[config.mk]
export PLATFORM = asap7
export DESIGN_NAME = hazard_fwd_ctrl
export DESIGN_NICKNAME = d
export VERILOG_FILES = /design/src/rtl/hazard_fwd_ctrl.sv
export SDC_FILE = /design/constraint.sdc
export NUM_CORES = 1
export LEC_CHECK = 0
export BUFFER_PORTS_ARGS = -buffer_cell BUFx4_ASAP7_75t_R
export CAP_MARGIN = 5
export CORE_UTILIZATION = 40
export CORNER = BC
export CTS_CLUSTER_DIAMETER = 20
export DETAILED_ROUTE_END_ITERATION = 10
export GPL_TIMING_DRIVEN = 0
export PLACE_DENSITY = 0.73
export SYNTH_ARGS = -nofsm -noshare
export SYNTH_HDL_FRONTEND = slang
export SYNTH_SLANG_ARGS = --single-unit
[constraint.sdc]
# times in ps, capacitances in fF
create_clock -name clk -period 190 [get_ports clk]
set_clock_uncertainty 5 [all_clocks]
set_input_delay 19 -clock clk [delete_from_list [all_inputs] [get_ports clk]]
set_output_delay 19 -clock clk [all_outputs]
set_load 5 [all_outputs]
[src/rtl/hazard_fwd_ctrl.sv]
// Hazard/forwarding controller driving stall, flush and operand-select inputs of the ID/EX register.
// Define HAZARD_FWD_EN to enable operand forwarding; otherwise every dependency is resolved by stalling.
module hazard_fwd_ctrl #(
    parameter int FLUSH_CYCLES = 1,
    parameter int RF_BYPASS    = 1
) (
    input  logic       clk,
    input  logic       clr,
    input  logic       en,
    input  logic [4:0] id_rs,
    input  logic [4:0] id_rt,
    input  logic       id_use_rs,
    input  logic       id_use_rt,
    input  logic [4:0] id_rd,
    input  logic       id_wreg,
    input  logic       id_load,
    input  logic       ex_branch_taken,
    output logic [1:0] fwd_a,
    output logic [1:0] fwd_b,
    output logic       stall,
    output logic       flush,
    output logic [1:0] state_o
);

    typedef enum logic [1:0] {
        RUN   = 2'd0,
        STALL = 2'd1,
        FLUSH = 2'd2
    } state_t;

    state_t     state, state_nxt;
    logic [1:0] cnt, cnt_nxt;

    logic [4:0] sh_ex_rd, sh_mem_rd, sh_wb_rd;
    logic       sh_ex_wreg, sh_mem_wreg, sh_wb_wreg;
    logic       sh_ex_load, sh_mem_load, sh_wb_load;

    // Total stall cycles the current ID instruction needs; 0 means it may issue now.
    logic [1:0] need;
    logic [1:0] fwd_a_raw, fwd_b_raw;

    function automatic logic match(input logic wreg, input logic [4:0] rd,
                                   input logic [4:0] r, input logic use_r);
        return wreg && (rd == r) && (r != 5'd0) && use_r;
    endfunction

    logic ex_a, ex_b, mem_a, mem_b, wb_a, wb_b;

    always_comb begin
        ex_a  = match(sh_ex_wreg,  sh_ex_rd,  id_rs, id_use_rs);
        ex_b  = match(sh_ex_wreg,  sh_ex_rd,  id_rt, id_use_rt);
        mem_a = match(sh_mem_wreg, sh_mem_rd, id_rs, id_use_rs);
        mem_b = match(sh_mem_wreg, sh_mem_rd, id_rt, id_use_rt);
        wb_a  = match(sh_wb_wreg,  sh_wb_rd,  id_rs, id_use_rs);
        wb_b  = match(sh_wb_wreg,  sh_wb_rd,  id_rt, id_use_rt);
    end

`ifdef HAZARD_FWD_EN
    logic unused_bits;
    assign unused_bits = &{1'b0, sh_mem_load, sh_wb_load, wb_a, wb_b, (RF_BYPASS != 0)};

    always_comb begin
        need      = ((ex_a || ex_b) && sh_ex_load) ? 2'd1 : 2'd0;
        fwd_a_raw = (ex_a && !sh_ex_load) ? 2'd1 : (mem_a ? 2'd2 : 2'd0);
        fwd_b_raw = (ex_b && !sh_ex_load) ? 2'd1 : (mem_b ? 2'd2 : 2'd0);
    end
`else
    logic unused_bits;
    assign unused_bits = &{1'b0, sh_ex_load, sh_mem_load, sh_wb_load};

    // Youngest producer dictates the longest wait; WB only matters without regfile write-through.
    always_comb begin
        need      = 2'd0;
        fwd_a_raw = 2'd0;
        fwd_b_raw = 2'd0;
        if (ex_a || ex_b)
            need = (RF_BYPASS != 0) ? 2'd2 : 2'd3;
        else if (mem_a || mem_b)
            need = (RF_BYPASS != 0) ? 2'd1 : 2'd2;
        else if ((wb_a || wb_b) && (RF_BYPASS == 0))
            need = 2'd1;
    end
`endif

    always_comb begin
        stall     = 1'b0;
        flush     = 1'b0;
        state_nxt = state;
        cnt_nxt   = cnt;
        if (ex_branch_taken) begin
            flush = 1'b1;
            if (FLUSH_CYCLES > 1) begin
                state_nxt = FLUSH;
                cnt_nxt   = 2'(FLUSH_CYCLES - 1);
            end else begin
                state_nxt = RUN;
                cnt_nxt   = 2'd0;
            end
        end else begin
            case (state)
                RUN: begin
                    if (need != 2'd0) begin
                        stall     = 1'b1;
                        state_nxt = STALL;
                        cnt_nxt   = need - 2'd1;
                    end
                end
                // The instruction issues during the final STALL cycle once cnt has run out.
                STALL: begin
                    if (cnt != 2'd0) begin
                        stall   = 1'b1;
                        cnt_nxt = cnt - 2'd1;
                    end else begin
                        state_nxt = RUN;
                    end
                end
                FLUSH: begin
                    flush = 1'b1;
                    if (cnt <= 2'd1) begin
                        state_nxt = RUN;
                        cnt_nxt   = 2'd0;
                    end else begin
                        cnt_nxt = cnt - 2'd1;
                    end
                end
                default: begin
                    state_nxt = RUN;
                    cnt_nxt   = 2'd0;
                end
            endcase
        end
    end

    always_comb begin
        fwd_a   = (stall || flush) ? 2'd0 : fwd_a_raw;
        fwd_b   = (stall || flush) ? 2'd0 : fwd_b_raw;
        state_o = state;
    end

    always_ff @(posedge clk) begin
        if (clr) begin
            state       <= RUN;
            cnt         <= 2'd0;
            sh_ex_rd    <= 5'd0;
            sh_ex_wreg  <= 1'b0;
            sh_ex_load  <= 1'b0;
            sh_mem_rd   <= 5'd0;
            sh_mem_wreg <= 1'b0;
            sh_mem_load <= 1'b0;
            sh_wb_rd    <= 5'd0;
            sh_wb_wreg  <= 1'b0;
            sh_wb_load  <= 1'b0;
        end else if (en) begin
            state       <= state_nxt;
            cnt         <= cnt_nxt;
            sh_wb_rd    <= sh_mem_rd;
            sh_wb_wreg  <= sh_mem_wreg;
            sh_wb_load  <= sh_mem_load;
            sh_mem_rd   <= sh_ex_rd;
            sh_mem_wreg <= sh_ex_wreg;
            sh_mem_load <= sh_ex_load;
            if (stall || flush) begin
                sh_ex_rd   <= 5'd0;
                sh_ex_wreg <= 1'b0;
                sh_ex_load <= 1'b0;
            end else begin
                sh_ex_rd   <= id_rd;
                sh_ex_wreg <= id_wreg;
                sh_ex_load <= id_load;
            end
        end
    end

endmodule
==> results of run 1 <==
state kept, by name, indices dropped and copies added (netlist names):
signal	flops
cnt	2
sh_mem_rd	5
state_o	1
sh_mem_wreg	1
sh_ex_rd	5
sh_ex_wreg	1
placed cells by master (no fill, tap or decap), drive strengths merged, types with 2 or more instances in the layout:
cell    instances
INV            13
OR4             6
BUF            48
AND2            2
OA21            7
AOI21           2
XNOR2          18
OA211           7
TIELO           5
NOR2            7
OR3             2
NAND2          11
DFFHQN         15
AND4            6
AO21            7
OR5             4
cell type report:
class / count / area (µm²) / area share (%)
multi-input cells: 84 / 9.78 / 47.2
plain buffers: 10 / 0.729 / 3.52
well taps: 44 / 1.28 / 6.19
repair buffers: 34 / 3.41 / 16.5
tie cells: 5 / 0.219 / 1.06
clock buffers: 4 / 0.292 / 1.41
inverters: 13 / 0.569 / 2.74
flip-flops and latches: 15 / 4.43 / 21.4
worst paths after layout:
check | start | end | slack (ps)
worst max register to register | sh_ex_rd[1] | sh_ex_rd[3] | -25
worst min register to register | sh_ex_wreg | sh_ex_wreg | 52
worst min-delay path | clr | state_o[0] | 3
worst max-delay path | sh_ex_rd[1] | stall | -42
worst reg2reg max path, delay by kind of cell (launching register included):
kind / cells / stage delay (ps)
AND/OR/NAND/NOR: 3 / 67
flip-flops: 1 / 54
XOR/XNOR: 1 / 20
buffers and inverters: 2 / 28
AO/OA/AOI/OAI: 2 / 38
where the power goes:
group / switching [µW] / internal, µW
sequential: 6.39 / 124
combinational: 31.8 / 49.2
clock: 38.1 / 28.1
through the flow:
step | power [µW] | cell area (µm²) | TNS [ps] | hold WS (ps)
2_1_floorplan | 185 | 15.7 | -82.8 | 8.73
3_5_place_dp | 212 | 19.4 | -169 | 28.2
6_report | 278 | 20.7 | -243 | 3.22
5_1_grt | 286 | 20.7 | -283 | 2.10
3_3_place_gp | 211 | 19.4 | -167 | 27.6
4_1_cts | 277 | 20.4 | -223 | 2.59
layer usage:
metal	up-vias	track usage, %
M1	492	-
M2	592	12.8
M3	76	12.0
M4	17	2.33
M5	0	2.71
M6	0	0
M7	-	0
cell families (layout without fill, tap and decap cells):
group                  count (synthesis)  after routing  synth area share (%)
AO/OA/AOI/OAI                         27             27                  18.9
other                                  1              5                 0.282
buffers and inverters                 24             61                  8.84
XOR/XNOR                              19             19                  20.3
flip-flops                            15             15                  28.2
AND/OR/NAND/NOR                       38             38                  23.4
timing repair:
item	4_1_cts	5_1_grt
resized for setup	4	4
pin swaps	6	11
endpoints found under the setup margin	10	10
hold buffers	1	0
setup buffers	6	3
endpoints found under the hold margin	1	0
==> results.toml, run 1 <==
[final_layout]
syn2layout_area_growth_pct = 33.7
fillers = 210
nNetsFinal = 189
fin_util_pct = 56.7
finalNonFillerCells = 209
antenna_cells = 0
layout-drive-gt1-share_pct = 51.5

[worst_setup_path]
arrival_ps = 208
path_delay_family = "flip-flops"
start_kind = "register"
r2r_cells = 8
end_kind = "primary output"
crit_fanout = 4
crit_slowest_cell = "DFFHQNx2"
cpMostUsedCell = "OR4x1"
critPathMaxStageDelay_ps = 54
crit_buf_inv = 1
cp.depth = 6
required_ps = 166
crit_chain = "XNOR2x1 -> OR4x1 -> OR4x1 -> AO21x2 -> AOI21x1 -> BUFx6f"
crit_type = "register to primary output"

[route]
drtIter0Drc = 28
wl_m4_um = 28
m3_length_um = 146
avgRoutedWirePerCell_um = 1.51
antenna_left = 0
top_layer_used = "M5"
first_pass_iters = 3
drc = 0
vias = 1177
wirelength_um = 315
wl_m2_um = 122
via_per_inst = 5.63

[min_path]
hold_path_class = "input port to register"
holdPathStages = 3

[clocking]
cts.sinks = 15
tritoncts = "done"
htree_levels = 1
clk_path_buf_depth = 2
clk_latency_ps = 32
clk_pin_slew_ps = 20
clk_root_buffer_cell = "BUFx2"
cts_buffers = 3

[yosys]
yosys.cell_count.top_type = "DFFHQNx1"
yosysSeqAreaShare_pct = 28.2
synth_area_leaders = "DFFHQNx1 (28%), XNOR2x2 (11%), XNOR2x1 (7.9%), NAND2x1 (6.2%), OA211x2 (5.3%)"
ys_ff_latch = 15
synth.distinct_cells = 23
netlist_area_um2 = 15.5
synth_area_per_cell_um2 = 0.125
synthCells = 124
synthArstFlopShare_pct = 0
yosys.area.top_type = "DFFHQNx1"
ys.flop_type = "DFFHQNx1"
ys.warnings.count = 1
synth_commonest_cells = "DFFHQNx1 (15), INVx1 (13), BUFx2 (11), NAND2x1 (11), XNOR2x2 (11)"
synth_top_area_share_pct = 28.2

[grt]
grt_max_degree = 11
grt_first_pass_wirelength_um = 522
grt_usage_pct = 6.08
grt-ovfl-total = 0
grt_pass1_vias = 1232

[run_status]
outcome = "finished with violations"
failed_checks = "negative setup slack"

[place]
portBuffers = 24
placedCellCount = 196
routabilityCongestion = 0.511
post-dp-hpwl_um = 256
pre_cts_ws_ps = -26.5

[timing]
fin_ws_ps = -42.0
post-route-min-period_ps = 232
hold_viol = 0
slew_violations = 0
min_period_over_period_pct = 122
maxSlewHeadroom_pct = 86.8
worst_pin_slew_ps = 42.3
rsz0062_at_grt = "true"
setup_viol = 10
max_freq_ghz = 4.31

[die]
die_y_um = 8.22
die_w_um = 8.22
rows = 22
die_area_um2 = 67.6
start_util_pct = 42.4
fp.coreArea_um2 = 36.6
ios = 31

[flow_run]
drv_cap = 0

[power_and_ir_drop]
p_leak_uw = 0.0144
ir_drop_mv = 3.42
p_per_area_nw_per_um2 = 13400
No activity file was read; power rests on OpenSTA's default activity.
==> inputs of run 2 (changes only) <==
--- a/config.mk
+++ b/config.mk
@@ -12,7 +12,7 @@
 export CTS_CLUSTER_DIAMETER = 20
 export DETAILED_ROUTE_END_ITERATION = 10
 export GPL_TIMING_DRIVEN = 0
-export PLACE_DENSITY = 0.73
+export PLACE_DENSITY_LB_ADDON = 0.25
 export SYNTH_ARGS = -nofsm -noshare
 export SYNTH_HDL_FRONTEND = slang
 export SYNTH_SLANG_ARGS = --single-unit
==> results.toml, run 2 (synthesis results as in run 1) <==
[run_status]
outcome = "finished with violations"
failed_checks = "negative setup slack"

[worst_setup_path]
r2r_cells = 6
r2r-end = "cnt[1]"
timing.rr.start = "sh_ex_rd[2]"
crit_slowest_cell = "DFFHQNx1"
crit_type = "register to primary output"
crit_buf_inv = 1
arrival_ps = 208
end_kind = "primary output"
start_kind = "register"
path_delay_family = "compound AO/OA/AOI/OAI gates"
crit_fanout = 3
critPathMaxStageDelay_ps = 48
startpoint = "sh_mem_rd[2]"
required_ps = 166
crit_chain = "XNOR2x2 -> OR5x1 -> OA22x2 -> OA21x2 -> AOI21x1 -> BUFx6f"
ff2ff_setup_slack_ps = -16

[timing]
hold_viol = 0
max_freq_ghz = 4.32
worst_pin_slew_ps = 44.9
min_period_over_period_pct = 122
slew_violations = 0
rsz0062_at_grt = "true"
post-route-min-period_ps = 232
maxSlewHeadroom_pct = 86.0
fin_ws_ps = -41.5
fin_hold_ws_ps = 2.54
setup_viol = 10

[clocking]
cts.sinks = 15
htree_levels = 1
clk_pin_slew_ps = 21
clk_root_buffer_cell = "BUFx2"
clk_latency_ps = 32
cts_buffers = 3
tritoncts = "done"
clk_path_buf_depth = 2

[min_path]
hold_end = "state_o[0]"
hold_path_class = "input port to register"
holdPathStages = 3
hold_start = "clr"

[die]
fp.coreArea_um2 = 36.6
ios = 31
die_y_um = 8.22
die_area_um2 = 67.6
rows = 22
die_w_um = 8.22
start_util_pct = 42.4

[final_layout]
antenna_cells = 0
final_cell_mix = "BUFx4 (23), BUFx2 (14), INVx1 (13)"
layout-drive-gt1-share_pct = 50.3
syn2layout_area_growth_pct = 32.8
fin_util_pct = 56.3
top_regs = "sh_ex_rd x5, sh_mem_rd x5, cnt x2"
final_common_cell = "BUFx4"
nNetsFinal = 187

[route]
m3_length_um = 147
wirelength_um = 315
antenna_left = 0
first_pass_iters = 3
via_per_inst = 5.78
wl_m4_um = 21
avgRoutedWirePerCell_um = 1.52
vias = 1197
drc = 0
top_layer_used = "M5"
wl_m2_um = 125
drtIter0Drc = 17

[place]
portBuffers = 24
post-dp-hpwl_um = 255
pre_cts_ws_ps = -27.5
routabilityCongestion = 0.519

[grt]
grt_max_degree = 11
grt-ovfl-total = 0
grt_first_pass_wirelength_um = 519
grt_pass1_vias = 1183
grt_usage_pct = 6.08

[flow_run]
drv_cap = 0

[power_and_ir_drop]
ir_drop_mv = 3.56
p_leak_uw = 0.0141
p_per_area_nw_per_um2 = 15000
==> run 2: stage by stage <==
stage                     instance area, µm²  cells  setup TNS (ps)  total power (µW)
after global routing                    20.6    207            -187               317
after CTS                               20.6    207            -213               308
after floorplan                         15.7    128           -82.8               185
after detailed placement                19.4    196            -174               212
after global placement                  19.4    196            -176               211
final                                   20.6    207            -150               309
==> run 2: worst reg2reg max path: stages (launching register included) <==
cell	delay (ps)
DFFHQNx2	53
XNOR2x1	20
OR4x1	25
OR4x1	28
OA211x2	31
AO21x1	18
AO33x2	28
==> run 2: worst max-delay path by stage <==
stage	slack, ps	cells past startpoint	end
after detailed placement	-27	6	cnt[1]
after floorplan	-19	6	cnt[1]
after global routing	-46	6	stall
after CTS	-49	7	stall
final	-42	6	stall
after global placement	-27	7	stall
==> run 2: repair_timing <==
action                                  4_1_cts  5_1_grt
endpoints found under the setup margin       10       10
hold endpoints to repair                      1        0
gates resized for setup                       4        1
pin swaps                                    11       11
setup buffers                                 6        1
hold buffers                                  1        0
==> run 2: final cells by class <==
class                   instances  area (µm²)
fillers                       213        16.0
repair buffers                 32        3.18
plain buffers                  10       0.729
clock buffers                   4       0.452
flip-flops and latches         15        4.43
multi-input cells              84        9.72
inverters                      13       0.569
tie cells                       5       0.219
well taps                      44        1.28
==> run 2: layer usage <==
layer	up-vias	GRT usage (%)
M7	-	0
M6	0	0
M5	0	3.35
M4	21	1.54
M3	62	11.9
M2	625	13.0
M1	489	-
==> run 2: power breakdown <==
part           switching, µW  leakage (µW)  internal, µW
sequential              6.18       0.00262           124
combinational           32.0        0.0111          48.8
clock                   41.1      0.000359          56.7
==> inputs of run 3 (changes only) <==
--- a/config.mk
+++ b/config.mk
@@ -7,6 +7,7 @@
 export LEC_CHECK = 0
 export BUFFER_PORTS_ARGS = -buffer_cell BUFx4_ASAP7_75t_R
 export CAP_MARGIN = 5
+export CORE_ASPECT_RATIO = 0.6
 export CORE_UTILIZATION = 40
 export CORNER = BC
 export CTS_CLUSTER_DIAMETER = 20
==> results.toml, run 3 (synthesis results as in run 1) <==
[final_layout]
syn2layout_area_growth_pct = 32.7
fin_area_um2 = 20.6
final_cell_mix = "BUFx4 (23), BUFx2 (14), INVx1 (13)"
antenna_cells = 0
layout-drive-gt1-share_pct = 50.0
finalNonFillerCells = 198
top_regs = "sh_ex_rd x5, sh_mem_rd x5, cnt x2"
fin_util_pct = 56.1
final_common_cell = "BUFx4"
nNetsFinal = 188

[grt]
grt_pass1_vias = 1228
grt_usage_pct = 6.70
grt_max_degree = 11
grt_first_pass_wirelength_um = 556
grt-ovfl-total = 0

[clocking]
clk_latency_ps = 34
htree_levels = 1
cts.sinks = 15
clk_root_buffer_cell = "BUFx2"
clk_path_buf_depth = 2
cts_buffers = 3
clk_pin_slew_ps = 23
tritoncts = "done"

[route]
via_per_inst = 6.27
wl_m4_um = 39
drtIter0Drc = 23
avgRoutedWirePerCell_um = 1.74
antenna_left = 0
m3_length_um = 142
vias = 1242
first_pass_iters = 2
wl_m2_um = 134
drc = 0
wirelength_um = 344

[place]
placedInstanceArea_um2 = 19.2
post-dp-hpwl_um = 274
routabilityCongestion = 0.516
placedCellCount = 186
portBuffers = 24
pre_cts_ws_ps = -27.6

[run_status]
failed_checks = "negative setup slack"
outcome = "finished with violations"

[min_path]
hold_path_class = "input port to register"
hold_start = "clr"

[die]
ios = 31
die_w_um = 10.0
fp.coreArea_um2 = 36.7
die_y_um = 6.82
rows = 17
die_area_um2 = 68.4
start_util_pct = 42.3

[timing]
slew_violations = 0
worst_pin_slew_ps = 43.3
max_freq_ghz = 4.29
setup_viol = 10
maxSlewHeadroom_pct = 86.5
rsz0062_at_grt = "true"
post-route-min-period_ps = 233
fin_ws_ps = -43.2
hold_viol = 0
min_period_over_period_pct = 123

[worst_setup_path]
crit_slowest_cell = "DFFHQNx1"
crit_type = "register to primary output"
startpoint = "sh_mem_rd[4]"
crit_chain = "XNOR2x2 -> OR5x1 -> OA22x2 -> OA21x2 -> AOI21x1 -> BUFx6f"
ff2ff_setup_slack_ps = -19
required_ps = 166
end_kind = "primary output"
crit_buf_inv = 1
arrival_ps = 209
path_delay_family = "compound AO/OA/AOI/OAI gates"
start_kind = "register"
critPathMaxStageDelay_ps = 48
crit_fanout = 3
timing.rr.start = "sh_ex_rd[1]"

[power_and_ir_drop]
p_leak_uw = 0.0144
p_per_area_nw_per_um2 = 17000
ir_drop_mv = 5.16

[flow_run]
drv_cap = 0
[run 3: path summary, 6_finish.rpt]
path                            depth (start not counted)    endpoint
worst min-delay path                                    3  state_o[0]
worst max register to register                          6      cnt[1]
worst max-delay path                                    6       stall
worst min register to register                          2  sh_ex_wreg
[run 3: power breakdown]
group          switching (µW)  internal [µW]
sequential               6.16            124
clock                    46.0           91.1
combinational            33.0           49.2
[run 3: area by class of cell]
class | count | area [µm²]
well taps | 34 | 0.991
flip-flops and latches | 15 | 4.43
repair buffers | 33 | 3.27
tie cells | 5 | 0.219
fillers | 190 | 16.1
clock buffers | 4 | 0.656
multi-input cells | 84 | 9.71
inverters | 13 | 0.569
plain buffers | 10 | 0.729
[run 3: layer usage]
layer / global-route usage (%) / vias up / share of wire (%)
M7: 0 / - / 0
M6: 0 / 0 / 0
M5: 3.60 / 0 / 7.8
M4: 3.00 / 26 / 11
M3: 11.9 / 77 / 41
M2: 14.6 / 649 / 39
M1: - / 490 / -
[run 3: through the flow]
stage	TNS [ps]	power, µW	hold slack [ps]
4_1_cts	-219	349	1.35
3_3_place_gp	-158	212	27.7
5_1_grt	-199	356	1.39
2_1_floorplan	-82.8	185	8.73
6_report	-163	349	0.894
3_5_place_dp	-168	213	27.9
[run 3: what timing repair did]
| item | CTS | global route |
|---|---|---|
| endpoints found under the setup margin | 10 | 10 |
| pin swaps | 4 | 14 |
| resized for setup | 5 | 0 |
| hold endpoints to repair | 1 | 0 |
| setup buffers | 6 | 2 |
| hold buffers | 1 | 0 |
[run 3: worst min-delay path, cell delays in order]
cell,delay (ps)
BUFx2,10
BUFx4,18
AOI21x1,6
